--- src/rtl/mdu_ctrl_pkg.sv ---
// Shared types for the iterative multiply/divide unit: operation codes,
// controller states and small decode helpers.
package mdu_ctrl_pkg;

    localparam int unsigned WORD_W  = 32;
    localparam int unsigned MDUOP_W = 3;

    typedef enum logic [MDUOP_W-1:0] {
        MDU_NOP   = 3'd0,
        MDU_MULT  = 3'd1,
        MDU_MULTU = 3'd2,
        MDU_DIV   = 3'd3,
        MDU_DIVU  = 3'd4,
        MDU_MTHI  = 3'd5,
        MDU_MTLO  = 3'd6
    } mdu_op_e;

    typedef enum logic [1:0] {
        MDU_S_IDLE = 2'd0,
        MDU_S_CALC = 2'd1,
        MDU_S_FIX  = 2'd2
    } mdu_state_e;

    function automatic logic op_is_signed(input logic [MDUOP_W-1:0] op);
        return (op == MDU_MULT) || (op == MDU_DIV);
    endfunction

    function automatic logic op_is_div(input logic [MDUOP_W-1:0] op);
        return (op == MDU_DIV) || (op == MDU_DIVU);
    endfunction

endpackage

--- src/rtl/mdu_ctrl_if.sv ---
// Issue/result bundle between the EX stage and the multiply/divide unit.
interface mdu_ctrl_if #(
    parameter int unsigned W = mdu_ctrl_pkg::WORD_W
);
    logic                               start;
    logic [mdu_ctrl_pkg::MDUOP_W-1:0]   mdu_op;
    logic [W-1:0]                       op1;
    logic [W-1:0]                       op2;
    logic                               cancel;
    logic                               busy;
    logic                               done;
    logic [W-1:0]                       hi;
    logic [W-1:0]                       lo;

    modport master (
        output start, mdu_op, op1, op2, cancel,
        input  busy, done, hi, lo
    );

    modport slave (
        input  start, mdu_op, op1, op2, cancel,
        output busy, done, hi, lo
    );
endinterface

--- src/rtl/mdu_ctrl_step.sv ---
// One combinational iteration: shift-add multiply step or restoring divide
// step on a shared 2W-bit accumulator {upper, lower}.
module mdu_step #(
    parameter int unsigned W = 32
) (
    input  logic [2*W-1:0] acc_i,
    input  logic [W-1:0]   opnd_i,
    input  logic           is_div_i,
    output logic [2*W-1:0] acc_o
);

    logic [W:0] sum;
    logic [W:0] part_rem;
    logic [W:0] diff;

    always_comb begin
        // Multiply: lower half holds the remaining multiplier bits; the carry
        // out of the add becomes the new MSB as the pair shifts right.
        sum = {1'b0, acc_i[2*W-1:W]} + (acc_i[0] ? {1'b0, opnd_i} : '0);

        // Divide: shift the remainder/dividend pair left into a W+1 bit
        // partial remainder and keep the trial subtraction if it stays positive.
        part_rem = acc_i[2*W-1:W-1];
        diff     = part_rem - {1'b0, opnd_i};

        if (is_div_i) begin
            if (diff[W]) begin
                acc_o = {part_rem[W-1:0], acc_i[W-2:0], 1'b0};
            end else begin
                acc_o = {diff[W-1:0], acc_i[W-2:0], 1'b1};
            end
        end else begin
            acc_o = {sum, acc_i[W-1:1]};
        end
    end

endmodule

--- src/rtl/mdu_ctrl.sv ---
// Multiply/divide controller: owns HI/LO, sequences 32 iterations through
// mdu_step, applies sign correction and handles MTHI/MTLO and cancel.
module mdu_ctrl
    import mdu_ctrl_pkg::*;
#(
    parameter int unsigned W     = WORD_W,
    parameter int unsigned CNT_W = 5
) (
    input logic         clk,
    input logic         rst_n,
    mdu_ctrl_if.slave   bus
);

    mdu_state_e       state_q, state_d;
    logic [CNT_W-1:0] cnt_q, cnt_d;
    logic [2*W-1:0]   acc_q, acc_d;
    logic [W-1:0]     opnd_q, opnd_d;
    logic             is_div_q, is_div_d;
    logic             neg_q, neg_d;
    logic             rneg_q, rneg_d;
    logic             dz_q, dz_d;
    logic             done_q, done_d;
    logic [W-1:0]     hi_q, hi_d;
    logic [W-1:0]     lo_q, lo_d;

    logic [2*W-1:0]   acc_step;
    logic             op_signed, op_div;
    logic             a_neg, b_neg;
    logic [W-1:0]     a_abs, b_abs;
    logic [2*W-1:0]   prod;
    logic [W-1:0]     quo, rem;

    mdu_step #(.W(W)) u_step (
        .acc_i    (acc_q),
        .opnd_i   (opnd_q),
        .is_div_i (is_div_q),
        .acc_o    (acc_step)
    );

    always_comb begin
        op_signed = op_is_signed(bus.mdu_op);
        op_div    = op_is_div(bus.mdu_op);
        a_neg     = op_signed & bus.op1[W-1];
        b_neg     = op_signed & bus.op2[W-1];
        a_abs     = a_neg ? (~bus.op1 + 1'b1) : bus.op1;
        b_abs     = b_neg ? (~bus.op2 + 1'b1) : bus.op2;
        prod      = acc_q;
        quo       = acc_q[W-1:0];
        rem       = acc_q[2*W-1:W];
    end

    always_comb begin
        state_d  = state_q;
        cnt_d    = cnt_q;
        acc_d    = acc_q;
        opnd_d   = opnd_q;
        is_div_d = is_div_q;
        neg_d    = neg_q;
        rneg_d   = rneg_q;
        dz_d     = dz_q;
        hi_d     = hi_q;
        lo_d     = lo_q;
        done_d   = 1'b0;

        case (state_q)
            MDU_S_IDLE: begin
                if (bus.start && !bus.cancel) begin
                    case (bus.mdu_op)
                        MDU_MTHI: hi_d = bus.op1;
                        MDU_MTLO: lo_d = bus.op1;
                        MDU_MULT, MDU_MULTU, MDU_DIV, MDU_DIVU: begin
                            is_div_d = op_div;
                            neg_d    = a_neg ^ b_neg;
                            rneg_d   = a_neg;
                            cnt_d    = '0;
                            // Divide by zero bypasses CALC; the raw dividend
                            // rides in the accumulator so FIX can place it in HI.
                            if (op_div && (bus.op2 == '0)) begin
                                dz_d    = 1'b1;
                                acc_d   = {{W{1'b0}}, bus.op1};
                                state_d = MDU_S_FIX;
                            end else begin
                                dz_d    = 1'b0;
                                opnd_d  = op_div ? b_abs : a_abs;
                                acc_d   = {{W{1'b0}}, (op_div ? a_abs : b_abs)};
                                state_d = MDU_S_CALC;
                            end
                        end
                        default: ;
                    endcase
                end
            end

            MDU_S_CALC: begin
                if (bus.cancel) begin
                    state_d = MDU_S_IDLE;
                end else begin
                    acc_d = acc_step;
                    cnt_d = cnt_q + CNT_W'(1);
                    if (cnt_q == CNT_W'(W-1)) begin
                        state_d = MDU_S_FIX;
                    end
                end
            end

            MDU_S_FIX: begin
                state_d = MDU_S_IDLE;
                if (!bus.cancel) begin
                    done_d = 1'b1;
                    if (dz_q) begin
                        lo_d = '1;
                        hi_d = acc_q[W-1:0];
                    end else if (is_div_q) begin
                        lo_d = neg_q  ? (~quo + 1'b1) : quo;
                        hi_d = rneg_q ? (~rem + 1'b1) : rem;
                    end else begin
                        {hi_d, lo_d} = neg_q ? (~prod + 1'b1) : prod;
                    end
                end
            end

            default: state_d = MDU_S_IDLE;
        endcase
    end

    always_ff @(posedge clk or negedge rst_n) begin
        if (!rst_n) begin
            state_q  <= MDU_S_IDLE;
            cnt_q    <= '0;
            acc_q    <= '0;
            opnd_q   <= '0;
            is_div_q <= 1'b0;
            neg_q    <= 1'b0;
            rneg_q   <= 1'b0;
            dz_q     <= 1'b0;
            done_q   <= 1'b0;
            hi_q     <= '0;
            lo_q     <= '0;
        end else begin
            state_q  <= state_d;
            cnt_q    <= cnt_d;
            acc_q    <= acc_d;
            opnd_q   <= opnd_d;
            is_div_q <= is_div_d;
            neg_q    <= neg_d;
            rneg_q   <= rneg_d;
            dz_q     <= dz_d;
            done_q   <= done_d;
            hi_q     <= hi_d;
            lo_q     <= lo_d;
        end
    end

    assign bus.busy = (state_q != MDU_S_IDLE);
    assign bus.done = done_q;
    assign bus.hi   = hi_q;
    assign bus.lo   = lo_q;

endmodule

--- src/flat_wrapper.sv ---
// flat-port wrapper written by rule: the top's interface ports become plain ports
module mdu_ctrl_flat import mdu_ctrl_pkg::*;
#(
    parameter int unsigned W     = WORD_W,
    parameter int unsigned CNT_W = 5
)
  (clk, rst_n, bus_start, bus_mdu_op, bus_op1, bus_op2, bus_cancel, bus_busy, bus_done, bus_hi, bus_lo);
  mdu_ctrl_if #(.W(W)) bus_i ();
  input logic clk;
  input logic rst_n;
  input wire logic [$bits(bus_i.start)-1:0] bus_start;
  input wire logic [$bits(bus_i.mdu_op)-1:0] bus_mdu_op;
  input wire logic [$bits(bus_i.op1)-1:0] bus_op1;
  input wire logic [$bits(bus_i.op2)-1:0] bus_op2;
  input wire logic [$bits(bus_i.cancel)-1:0] bus_cancel;
  output wire logic [$bits(bus_i.busy)-1:0] bus_busy;
  output wire logic [$bits(bus_i.done)-1:0] bus_done;
  output wire logic [$bits(bus_i.hi)-1:0] bus_hi;
  output wire logic [$bits(bus_i.lo)-1:0] bus_lo;
  assign bus_i.start = bus_start;
  assign bus_i.mdu_op = bus_mdu_op;
  assign bus_i.op1 = bus_op1;
  assign bus_i.op2 = bus_op2;
  assign bus_i.cancel = bus_cancel;
  assign bus_busy = bus_i.busy;
  assign bus_done = bus_i.done;
  assign bus_hi = bus_i.hi;
  assign bus_lo = bus_i.lo;
  mdu_ctrl #(.W(W), .CNT_W(CNT_W)) u_core (.clk(clk), .rst_n(rst_n), .bus(bus_i));
endmodule
--- config.mk ---
export PLATFORM = asap7
export DESIGN_NAME = mdu_ctrl_flat
export DESIGN_NICKNAME = d
export VERILOG_FILES = /design/src/rtl/mdu_ctrl_pkg.sv /design/src/rtl/mdu_ctrl_if.sv /design/src/rtl/mdu_ctrl_step.sv /design/src/rtl/mdu_ctrl.sv /design/src/flat_wrapper.sv
export SDC_FILE = /design/constraint.sdc
export NUM_CORES = 1
export LEC_CHECK = 0
export BUFFER_PORTS_ARGS = -buffer_cell BUFx2_ASAP7_75t_R
export CAP_MARGIN = 25
export CORE_ASPECT_RATIO = 1.4
export CORE_MARGIN = 0.75
export CORE_UTILIZATION = 35
export CORNER = TC
export CTS_CLUSTER_SIZE = 28
export DETAILED_ROUTE_END_ITERATION = 10
export PLACE_DENSITY = 0.58
export SLEW_MARGIN = 20
export SYNTH_ARGS = -nofsm -noshare
export SYNTH_HDL_FRONTEND = slang
export SYNTH_SLANG_ARGS = --single-unit
--- constraint.sdc ---
# times in ps, capacitances in fF
create_clock -name clk -period 660 [get_ports clk]
set_input_delay 33 -clock clk [delete_from_list [all_inputs] [get_ports clk]]
set_output_delay 33 -clock clk [all_outputs]
set_load 5 [all_outputs]
==> impl_metrics.env, run 1 <==
export IMPL_final_setup_worst_slack_ps=92.4
export IMPL_multi_input_comb_area_um2=208
export IMPL_crit_path_start_kind="flop"
export IMPL_path_cells="FAx1 > AO21x1 > AOI211x1 > OR2x2 > AOI21x1 > AND4x1 > OAI21x1 > NAND2x2 > AOI221x1 > AOI211x1"
export IMPL_post_synth_xor_area_fraction_pct=14.7
export IMPL_grt_usage_pct=12.6
export IMPL_ir_drop_uv=3460
export IMPL_port_buffer_count=136
export IMPL_timing_final_crit_period_ps=568
export IMPL_signal_arrival_time_at_the_worst_endpoint_ps=626
export IMPL_core_region_area_um2=844
export IMPL_main_combinational_cell_family_by_area_after_synthesis="compound AO/OA/AOI/OAI gates"
export IMPL_dpl_instance_area_um2=311
export IMPL_nFillCells=4099
export IMPL_cts_sinks=172
export IMPL_cp_slowest_cell="DFFASRHQNx1_ASAP7_75t_R"
export IMPL_fin_util_pct=38.0
export IMPL_drc=0
export IMPL_synth_yosys_warnings=1
export IMPL_avgViaCountPerCell=8.85
export IMPL_area_delta_synth_final_pct=7.99
export IMPL_power_density_nw_per_um2=11900
export IMPL_top_level_ports=137
export IMPL_hold_class="input port to flop"
export IMPL_fin_tns_setup_ps=0
export IMPL_r2r_start="u_core.acc_q[32]"
export IMPL_seqCellArea_um2=65.2
export IMPL_h_tree_depth=4
export IMPL_grt_max_degree=124
export IMPL_maximum_frequency_from_static_timing_analysis_mhz=1760
export IMPL_cts_root_buffer="BUFx8_ASAP7_75t_R"
export IMPL_detail_route_wl_per_cell_um=3.48
export IMPL_reg2reg_setup_slack_ps=92
export IMPL_crit_path_end_kind="flop"
export IMPL_timing_clock_skew_ps=12.0
export IMPL_diodes=0
export IMPL_stdcell_area_um2=321
export IMPL_tritoncts="built"
export IMPL_hold_path_depth=3
export IMPL_postSynth_asyncResetShare_pct=100
export IMPL_wire_length_of_the_first_global_routing_pass_mm=14.2
export IMPL_post_cts_setup_buffer_count=0
export IMPL_insertion_delay_ps=89
export IMPL_setup_worst_path_start="u_core.acc_q[32]"
export IMPL_die_width_um=26.1
export IMPL_synth_simple_area_share_pct=23.1
export IMPL_max_slew_margin_rel_pct=11.9
export IMPL_first_pass_iters=4
export IMPL_yosys_register_bits=172
export IMPL_reg2regPathDepth=10
export IMPL_clock_path_buffers=2
export IMPL_ys_flop_type="DFFASRHQNx1_ASAP7_75t_R"
export IMPL_net_count_reported_at_finish=2695
export IMPL_final_instance_count_excl_fill=2889
export IMPL_first_global_vias=22100
export IMPL_antenna_viol_nets_final=0
export IMPL_timing_final_hold_violations=0
export IMPL_seq_area_frac_synth_pct=21.9
export IMPL_synth_compound_area_share_pct=30.6
export IMPL_die_y_extent_um=36.0
export IMPL_syn_area_per_cell_um2=0.121
export IMPL_outcome="finished clean"
export IMPL_finalWirelength_mm=10.0
export IMPL_timing_max_transition_violations_final=0
export IMPL_yosys_area_share_adder_pct=1.68
export IMPL_dp_cells=2841
export IMPL_critical_path_class="flop to flop"
export IMPL_cts_made_buffers=17
export IMPL_std_cell_rows=127
export IMPL_critical_path_top_cell_by_count="AOI211x1_ASAP7_75t_R"
export IMPL_total_leakage_power_uw=0.249
export IMPL_rsz0062_at_grt="false"
export IMPL_cap_viol_max_count=0
export IMPL_place_detailed_hpwl_mm=7.68
export IMPL_via_count=25600
export IMPL_max_fo_critical_path=17
export IMPL_share_of_the_clock_period_used_by_the_worst_path_pct=86.0
export IMPL_final_layout_size_suffix_gt1_share_pct=41.8
export IMPL_reg2reg_to="u_core.acc_q[55]"
export IMPL_crit_path_max_incr_delay_ps=109
export IMPL_synthesis_area_um2=297
export IMPL_place_worst_setup_slack_ps=111
export IMPL_gp_congestion=0.620
export IMPL_dieArea_um2=940
export IMPL_crit_end="u_core.acc_q[55]"
export IMPL_grt_remaining_overflow=0
export IMPL_post_synthesis_cell_type_count=52
export IMPL_clk_pin_slew_ps=16
export IMPL_netlist_instances=2447
export IMPL_timing_critical_path_required_ps=719
export IMPL_tightestPinTransition_ps=282
export IMPL_number_of_design_rule_violations_left_by_the_first_detailed_router_iteration=678
export IMPL_setup_viol_count_final=0
export IMPL_initial_core_util_pct=35.2
power breakdown:
| group | switching (uW) | internal [uW] |
|---|---|---|
| combinational | 1370 | 1350 |
| clock | 162 | 207 |
| sequential | 257 | 480 |
| total | 1790 | 2040 |
cells in the mapped netlist, types with 5 or more instances:
cell	n	area, um2
AND2x2_ASAP7_75t_R	140	12.2
AND3x1_ASAP7_75t_R	85	7.44
AND4x1_ASAP7_75t_R	41	4.18
AND5x1_ASAP7_75t_R	20	2.33
AO211x2_ASAP7_75t_R	8	1.87
AO21x1_ASAP7_75t_R	319	27.9
AO221x1_ASAP7_75t_R	26	3.79
AO222x2_ASAP7_75t_R	16	2.80
AO22x1_ASAP7_75t_R	13	1.71
AO31x2_ASAP7_75t_R	10	2.33
AO32x1_ASAP7_75t_R	22	2.57
AOI211x1_ASAP7_75t_R	8	1.40
AOI21x1_ASAP7_75t_R	47	5.48
BUFx2_ASAP7_75t_R	195	14.2
BUFx3_ASAP7_75t_R	12	1.05
DFFASRHQNx1_ASAP7_75t_R	172	65.2
INVx1_ASAP7_75t_R	180	7.87
MAJx2_ASAP7_75t_R	35	4.59
NAND2x1_ASAP7_75t_R	117	10.2
NOR2x1_ASAP7_75t_R	96	8.40
NOR3x1_ASAP7_75t_R	5	0.802
OA211x2_ASAP7_75t_R	134	15.6
OA21x2_ASAP7_75t_R	144	14.7
OA22x2_ASAP7_75t_R	10	1.46
OA31x2_ASAP7_75t_R	5	1.09
OAI21x1_ASAP7_75t_R	38	4.43
OAI22x1_ASAP7_75t_R	6	0.875
OR2x2_ASAP7_75t_R	87	7.61
OR3x1_ASAP7_75t_R	97	8.49
OR4x1_ASAP7_75t_R	38	3.88
OR5x1_ASAP7_75t_R	15	1.75
XNOR2x1_ASAP7_75t_R	6	1.05
XNOR2x2_ASAP7_75t_R	225	36.1
XOR2x2_ASAP7_75t_R	40	6.42
critical path: cells and delay by family, from the launching register on:
family          cells  cell delay [ps]
flops               1              109
compound gates      6              202
fa+ha+maj           1               58
simple gates        3              160
final cells by class:
cell class                 instances  area share (%)
multi-input combinational       1880            64.8
timing repair buffer             197            5.05
tie                              172            2.34
tap                              254            2.31
inverter                         182            2.49
clock buffer                      21            1.89
clock inverter                    11           0.786
sequential                       172            20.3
kinds of logic after synthesis:
group / after synthesis
AOI/OAI and AO/OA: 823
xor gates and xnor gates: 271
adders and majority gates: 37
buffers and inverters: 394
DFF: 172
other: 1
and+or+nand+nor: 749
routing by layer:
layer	share of wire, %	vias up	wire length, um	global-route usage [%]
M1	-	8812	-	-
M2	32	14600	3250	25.6
M3	54	1913	5430	28.5
M4	8.7	231	871	2.07
M5	4.8	2	481	4.21
M6	0	2	0	0
M7	0.060	-	6	0.0701
per-stage QoR:
step | power, uW | hold WS (ps)
detailed placement | 3410 | 52.0
floorplan | 3010 | 11.8
finish | 3820 | 6.60
global route | 3920 | 5.39
CTS | 3790 | 0.141
global placement | 3400 | 52.3
state kept, by name, summed over array words and instances, names as in the netlist:
signal	cells
u_core.cnt_q	5
u_core.bus.done	1
u_core.acc_q	64
u_core.bus.lo	32
u_core.is_div_q	1
u_core.neg_q	1
u_core.opnd_q	32
u_core.bus.hi	32
u_core.state_q	2
u_core.rneg_q	1
u_core.dz_q	1
worst min path at each step:
stage / startpoint / endpoint / slack, ps
floorplan: rst_n / u_core.acc_q[0] / 12
global placement: rst_n / u_core.acc_q[5] / 52
detailed placement: rst_n / u_core.acc_q[6] / 52
CTS: bus_op1[20] / u_core.bus.hi[20] / 0.1
global route: bus_op1[20] / u_core.bus.hi[20] / 5
finish: bus_op1[20] / u_core.bus.hi[20] / 7
repair_timing:
item,4_1_cts,5_1_grt
resized for setup,0,0
hold buffers,13,0
endpoints found under the hold margin,60,0
setup endpoints to repair,0,0
cells in the final DEF (no fill, tap or decap), drive strengths merged, types with 6 or more instances in the layout:
cell type / instances
AO21: 320
XNOR2: 231
BUF: 218
INV: 187
DFFASRHQN: 172
TIEHI: 172
OA21: 144
AND2: 140
OA211: 134
NAND2: 118
OR3: 98
NOR2: 96
OR2: 87
AND3: 86
AOI21: 47
AND4: 42
XOR2: 40
OR4: 38
OAI21: 38
MAJ: 35
AO221: 26
AO32: 22
AND5: 21
AO222: 16
OR5: 15
AO22: 13
OA22: 10
AO31: 10
AOI211: 8
AO211: 8
OAI22: 6
CKINVDC: 6
Power figures use the tool's default switching activity.
==> run 2: changes to the inputs <==
--- a/config.mk
+++ b/config.mk
@@ -5,9 +5,9 @@
 export SDC_FILE = /design/constraint.sdc
 export NUM_CORES = 1
 export LEC_CHECK = 0
+export ABC_AREA = 1
 export BUFFER_PORTS_ARGS = -buffer_cell BUFx2_ASAP7_75t_R
 export CAP_MARGIN = 25
-export CORE_ASPECT_RATIO = 1.4
 export CORE_MARGIN = 0.75
 export CORE_UTILIZATION = 35
 export CORNER = TC
==> impl_metrics.env, run 2 <==
export IMPL_total_power_uw=3520
export IMPL_share_of_the_clock_period_used_by_the_worst_path_pct=80.5
export IMPL_first_global_vias=23000
export IMPL_crit_path_start_kind="flop"
export IMPL_first_pass_iters=4
export IMPL_rsz0062_at_grt="false"
export IMPL_reg2regPathDepth=15
export IMPL_wire_length_of_the_first_global_routing_pass_mm=14.8
export IMPL_final_setup_worst_slack_ps=128
export IMPL_top_level_ports=137
export IMPL_signal_arrival_time_at_the_worst_endpoint_ps=592
export IMPL_biggest_area_contributors_in_the_synthesized_netlist="DFFASRHQNx1_ASAP7_75t_R, AOI21x1_ASAP7_75t_R, OAI21x1_ASAP7_75t_R, NOR2x1_ASAP7_75t_R, AO21x1_ASAP7_75t_R"
export IMPL_die_width_um=32.4
export IMPL_seq_area_frac_synth_pct=19.5
export IMPL_fin_tns_setup_ps=0
export IMPL_crit_path_end_kind="flop"
export IMPL_dieArea_um2=1050
export IMPL_avgViaCountPerCell=7.75
export IMPL_clk_pin_slew_ps=16
export IMPL_timing_final_hold_violations=0
export IMPL_m3RoutedLength_mm=5.27
export IMPL_hold_slack_ps=2.09
export IMPL_grt_max_degree=91
export IMPL_post_cts_setup_buffer_count=0
export IMPL_netlist_area_leader_share_pct=19.5
export IMPL_insertion_delay_ps=89
export IMPL_synth_yosys_warnings=1
export IMPL_area_delta_synth_final_pct=7.38
export IMPL_grt_remaining_overflow=0
export IMPL_final_instance_count_excl_fill=3460
export IMPL_finalWirelength_mm=10.4
export IMPL_hp_start="bus_cancel"
export IMPL_cts_root_buffer="BUFx8_ASAP7_75t_R"
export IMPL_ctsHoldBuffers=37
export IMPL_min_delay_worst_endpoint="u_core.acc_q[39]"
export IMPL_timing_final_crit_period_ps=532
export IMPL_place_detailed_hpwl_mm=8.37
export IMPL_final_layout_size_suffix_gt1_share_pct=24.7
export IMPL_post_synthesis_cell_type_count=51
export IMPL_postSynth_asyncResetShare_pct=100
export IMPL_detail_route_wl_per_cell_um=3.01
export IMPL_yosys_register_bits=172
export IMPL_outcome="finished clean"
export IMPL_max_fo_critical_path=25
export IMPL_number_of_design_rule_violations_left_by_the_first_detailed_router_iteration=525
export IMPL_r2r_start="u_core.acc_q[31]"
export IMPL_std_cell_rows=114
export IMPL_die_y_extent_um=32.4
export IMPL_synthTopCellsByCount="INVx1_ASAP7_75t_R, NOR2x1_ASAP7_75t_R, AO21x1_ASAP7_75t_R"
export IMPL_hold_class="input port to flop"
export IMPL_tightestPinTransition_ps=259
export IMPL_ys_flop_type="DFFASRHQNx1_ASAP7_75t_R"
export IMPL_place_worst_setup_slack_ps=133
export IMPL_nFillCells=5093
export IMPL_reg2reg_to="u_core.acc_q[45]"
export IMPL_cts_made_buffers=17
export IMPL_clock_path_buffers=2
export IMPL_port_buffer_count=136
export IMPL_via_count=26800
export IMPL_cts_sinks=172
export IMPL_post_synth_top_count_cell="INVx1_ASAP7_75t_R"
export IMPL_synthesis_area_um2=334
export IMPL_critical_path_class="flop to flop"
export IMPL_diodes=0
export IMPL_tritoncts="built"
export IMPL_regMostFlops="u_core.acc_q"
export IMPL_initial_core_util_pct=35.2
export IMPL_netlist_instances=2942
export IMPL_maximum_frequency_from_static_timing_analysis_mhz=1880
export IMPL_power_density_nw_per_um2=9810
export IMPL_setup_viol_count_final=0
export IMPL_grt_usage_pct=11.8
export IMPL_max_slew_margin_rel_pct=19.0
export IMPL_m2_routed_length_mm=3.97
export IMPL_net_count_reported_at_finish=3234
export IMPL_drc=0
export IMPL_cap_viol_max_count=0
export IMPL_final_cell_mix="INVx1_ASAP7_75t_R, NOR2x1_ASAP7_75t_R, AO21x1_ASAP7_75t_R"
export IMPL_wl_m4_um=968
export IMPL_largest_register_ffs=64
export IMPL_core_region_area_um2=951
export IMPL_reg2reg_setup_slack_ps=128
export IMPL_netlist_top_cell_by_area="DFFASRHQNx1_ASAP7_75t_R"
export IMPL_total_leakage_power_uw=0.269
export IMPL_syn_area_per_cell_um2=0.114
export IMPL_ir_drop_uv=3520
export IMPL_h_tree_depth=4
export IMPL_timing_max_transition_violations_final=0
export IMPL_antenna_viol_nets_final=0
export IMPL_hold_path_depth=4
export IMPL_dp_cells=3387
export IMPL_timing_clock_skew_ps=10.6
export IMPL_layout_commonest_cell="INVx1_ASAP7_75t_R"
export IMPL_timing_critical_path_required_ps=721
export IMPL_gp_congestion=0.612
run 2: power breakdown:
group | total [uW] | internal (uW) | switching, uW
registers | 700 | 468 | 232
clock network | 362 | 202 | 160
logic | 2460 | 975 | 1480
run 2: final cells by class:
type	count	area (um2)	area share [%]
clock buffer	20	5.89	1.64
tie	172	7.52	2.10
timing repair buffer	206	17.0	4.75
multi-input combinational	2183	234	65.3
clock inverter	12	2.26	0.630
sequential	172	65.2	18.2
tap	286	8.34	2.32
inverter	409	18.3	5.10
run 2: routing by layer:
layer / up-vias / global-route usage [%] / part of all wire, %
M7: - / 0 / 0
M6: 0 / 0 / 0
M5: 0 / 1.63 / 1.8
M4: 163 / 3.04 / 9.3
M3: 1541 / 24.8 / 51
M2: 15200 / 27.7 / 38
M1: 9898 / - / -
run 2: critical path, stage by stage, from the launching register on:
cell                     delay [ps]
DFFASRHQNx1_ASAP7_75t_R          78
INVx1_ASAP7_75t_R                41
NOR2x1_ASAP7_75t_R               32
FAx1_ASAP7_75t_R                 45
INVx1_ASAP7_75t_R                29
NOR2x1_ASAP7_75t_R               23
OAI21x1_ASAP7_75t_R              14
OAI21x1_ASAP7_75t_R              23
NAND2x1_ASAP7_75t_R              21
AOI21x1_ASAP7_75t_R              18
OAI21x1_ASAP7_75t_R              21
NAND2x2_ASAP7_75t_R              52
BUFx6f_ASAP7_75t_R               47
AOI21x1_ASAP7_75t_R              16
OA21x2_ASAP7_75t_R               26
OAI21x1_ASAP7_75t_R              12
run 2: worst max-delay path by stage:
stage | slack, ps | end | startpoint
floorplan | 222 | u_core.acc_q[50] | u_core.acc_q[31]
global placement | 133 | u_core.acc_q[32] | u_core.acc_q[31]
detailed placement | 133 | u_core.acc_q[32] | u_core.acc_q[31]
CTS | 137 | u_core.acc_q[45] | u_core.acc_q[31]
global route | 107 | u_core.acc_q[45] | u_core.acc_q[31]
finish | 128 | u_core.acc_q[45] | u_core.acc_q[31]
run 2: kinds of logic after synthesis:
family	share of synthesized area, %
other	0.0131
DFF	19.5
and+or+nand+nor	27.3
AOI/OAI and AO/OA	34.3
xor gates and xnor gates	8.44
buffers and inverters	10.4
adders and majority gates	0.161
run 2: metrics by stage:
| stage | utilization (%) | area, um2 |
|---|---|---|
| global placement | 36.5 | 347 |
| floorplan | - | 342 |
| global route | 37.8 | 359 |
| finish | 37.8 | 359 |
| detailed placement | 36.5 | 347 |
| CTS | 37.6 | 358 |
==> run 3: changes to the inputs <==
==> constraint.sdc (replaced) <==
# times in ps, capacitances in fF
create_clock -name clk -period 510 [get_ports clk]
set_input_delay 25.5 -clock clk [delete_from_list [all_inputs] [get_ports clk]]
set_output_delay 25.5 -clock clk [all_outputs]
set_load 5 [all_outputs]
==> impl_metrics.env, run 3 (same netlist as run 2, synthesis figures left out) <==
export IMPL_place_worst_setup_slack_ps=39.8
export IMPL_tritoncts="built"
export IMPL_wire_length_of_the_first_global_routing_pass_mm=15.0
export IMPL_stdcell_area_um2=364
export IMPL_cts_sinks=172
export IMPL_final_setup_worst_slack_ps=27.2
export IMPL_reg2reg_to="u_core.acc_q[32]"
export IMPL_timing_max_transition_violations_final=0
export IMPL_clock_path_buffers=2
export IMPL_wl_m4_mm=1.10
export IMPL_min_delay_worst_endpoint="u_core.state_q[1]"
export IMPL_hold_class="input port to flop"
export IMPL_via_count=27500
export IMPL_max_slew_margin_rel_pct=17.6
export IMPL_r2r_start="u_core.opnd_q[0]"
export IMPL_timing_critical_path_required_ps=571
export IMPL_max_fo_critical_path=21
export IMPL_hp_start="bus_start"
export IMPL_outcome="finished clean"
export IMPL_signal_arrival_time_at_the_worst_endpoint_ps=544
export IMPL_detail_route_wl_per_cell_um=3.01
export IMPL_core_region_area_um2=951
export IMPL_total_leakage_power_uw=0.274
export IMPL_cts_made_buffers=17
export IMPL_gp_congestion=0.628
export IMPL_final_cell_mix="INVx1_ASAP7_75t_R, NOR2x1_ASAP7_75t_R, AO21x1_ASAP7_75t_R"
export IMPL_critical_path_class="flop to flop"
export IMPL_timing_final_hold_violations=0
export IMPL_tightestPinTransition_ps=264
export IMPL_timing_final_crit_period_ps=483
export IMPL_share_of_the_clock_period_used_by_the_worst_path_pct=94.7
export IMPL_area_delta_synth_final_pct=8.91
export IMPL_maximum_frequency_from_static_timing_analysis_mhz=2070
export IMPL_top_level_ports=137
export IMPL_regMostFlops="u_core.acc_q"
export IMPL_h_tree_depth=4
export IMPL_antenna_viol_nets_final=0
export IMPL_dieArea_um2=1050
export IMPL_port_buffer_count=136
export IMPL_first_global_vias=23700
export IMPL_avgViaCountPerCell=7.79
export IMPL_rsz0062_at_grt="false"
export IMPL_die_y_extent_um=32.4
export IMPL_grt_usage_pct=12.0
export IMPL_grt_remaining_overflow=0
export IMPL_cap_viol_max_count=0
export IMPL_final_layout_size_suffix_gt1_share_pct=26.2
export IMPL_first_pass_iters=6
export IMPL_clk_pin_slew_ps=15
export IMPL_finalWirelength_mm=10.6
export IMPL_std_cell_rows=114
export IMPL_insertion_delay_ps=87
export IMPL_dpl_instance_area_um2=351
export IMPL_ir_drop_uv=4770
export IMPL_largest_register_ffs=64
export IMPL_grt_max_degree=96
export IMPL_timing_clock_skew_ps=10.6
export IMPL_drc=0
export IMPL_diodes=0
export IMPL_m2_routed_length_mm=3.98
export IMPL_fin_tns_setup_ps=0
export IMPL_net_count_reported_at_finish=3299
export IMPL_m3RoutedLength_mm=5.32
export IMPL_crit_path_start_kind="flop"
export IMPL_reg2reg_setup_slack_ps=27
export IMPL_die_width_um=32.4
export IMPL_power_density_nw_per_um2=12700
export IMPL_reg2regPathDepth=14
export IMPL_cts_root_buffer="BUFx8_ASAP7_75t_R"
export IMPL_total_power_uw=4620
export IMPL_layout_commonest_cell="INVx1_ASAP7_75t_R"
export IMPL_place_detailed_hpwl_mm=8.63
export IMPL_crit_path_end_kind="flop"
export IMPL_setup_viol_count_final=0
export IMPL_initial_core_util_pct=35.2
export IMPL_number_of_design_rule_violations_left_by_the_first_detailed_router_iteration=437
export IMPL_hold_path_depth=4
run 3: cell count changes in the layout (fill, tap and decap cells not counted), sizes merged:
| cell | before | now |
|---|---|---|
| CKINVDC | 4 | 8 |
| BUF | 226 | 289 |
| INV | 417 | 415 |
run 3: where the power goes:
part	switching [uW]	total (uW)	leakage, uW	internal, uW
Sequential	248	853	0.0304	606
Clock	214	463	0.0109	250
Combinational	2000	3300	0.233	1300
Total	2460	4620	0.274	2150
run 3: per-layer routing:
| metal | vias to the layer above | track usage (%) | share of wire (%) |
|---|---|---|---|
| M1 | 10000 | - | - |
| M2 | 15600 | 28.0 | 38 |
| M3 | 1655 | 25.2 | 50 |
| M4 | 185 | 3.39 | 10 |
| M5 | 4 | 1.70 | 1.8 |
| M6 | 2 | 0 | 0.0094 |
| M7 | - | 0 | 0 |
run 3: worst max-delay path, cell delays in order (launching register included):
cell	delay (ps)
DFFASRHQNx1_ASAP7_75t_R	74
NOR2x1_ASAP7_75t_R	32
FAx1_ASAP7_75t_R	47
INVx1_ASAP7_75t_R	29
NOR2x1_ASAP7_75t_R	23
OAI21x1_ASAP7_75t_R	14
OAI21x1_ASAP7_75t_R	23
NAND2x1_ASAP7_75t_R	21
AOI21x1_ASAP7_75t_R	19
OAI21x1_ASAP7_75t_R	22
NAND2x2_ASAP7_75t_R	45
BUFx6f_ASAP7_75t_R	40
AO21x1_ASAP7_75t_R	27
NOR2x1_ASAP7_75t_R	14
OAI21x1_ASAP7_75t_R	12
run 3: repair_timing:
action / 4_1_cts / 5_1_grt
setup buffers: 0 / 0
hold buffers: 60 / 0
endpoints found under the hold margin: 100 / 0
resized for setup: 0 / 0
run 3: cell type report:
cell class,count,area [um2]
timing repair buffer,271,21.6
tap,286,8.34
multi-input combinational,2183,234
clock inverter,14,3.24
clock buffer,18,5.48
inverter,409,18.3
tie,172,7.52
sequential,172,65.2
fill,5155,587
run 3: metrics by stage:
stage               utilization, %  hold WS (ps)  instances
floorplan                        -          4.34       3113
global placement              36.9          42.9       3433
detailed placement            36.9          43.5       3433
CTS                           38.3         0.140       3525
global route                  38.3          2.12       3525
finish                        38.3          3.59       3525
run 3: how the worst max path moves through the flow:
stage	start	depth (start not counted)	end	slack, ps
floorplan	u_core.acc_q[31]	15	u_core.acc_q[50]	72
global placement	u_core.opnd_q[0]	14	u_core.acc_q[32]	42
detailed placement	u_core.opnd_q[0]	14	u_core.acc_q[32]	40
CTS	u_core.opnd_q[0]	14	u_core.acc_q[32]	35
global route	u_core.opnd_q[0]	14	u_core.acc_q[32]	9
finish	u_core.opnd_q[0]	14	u_core.acc_q[32]	27
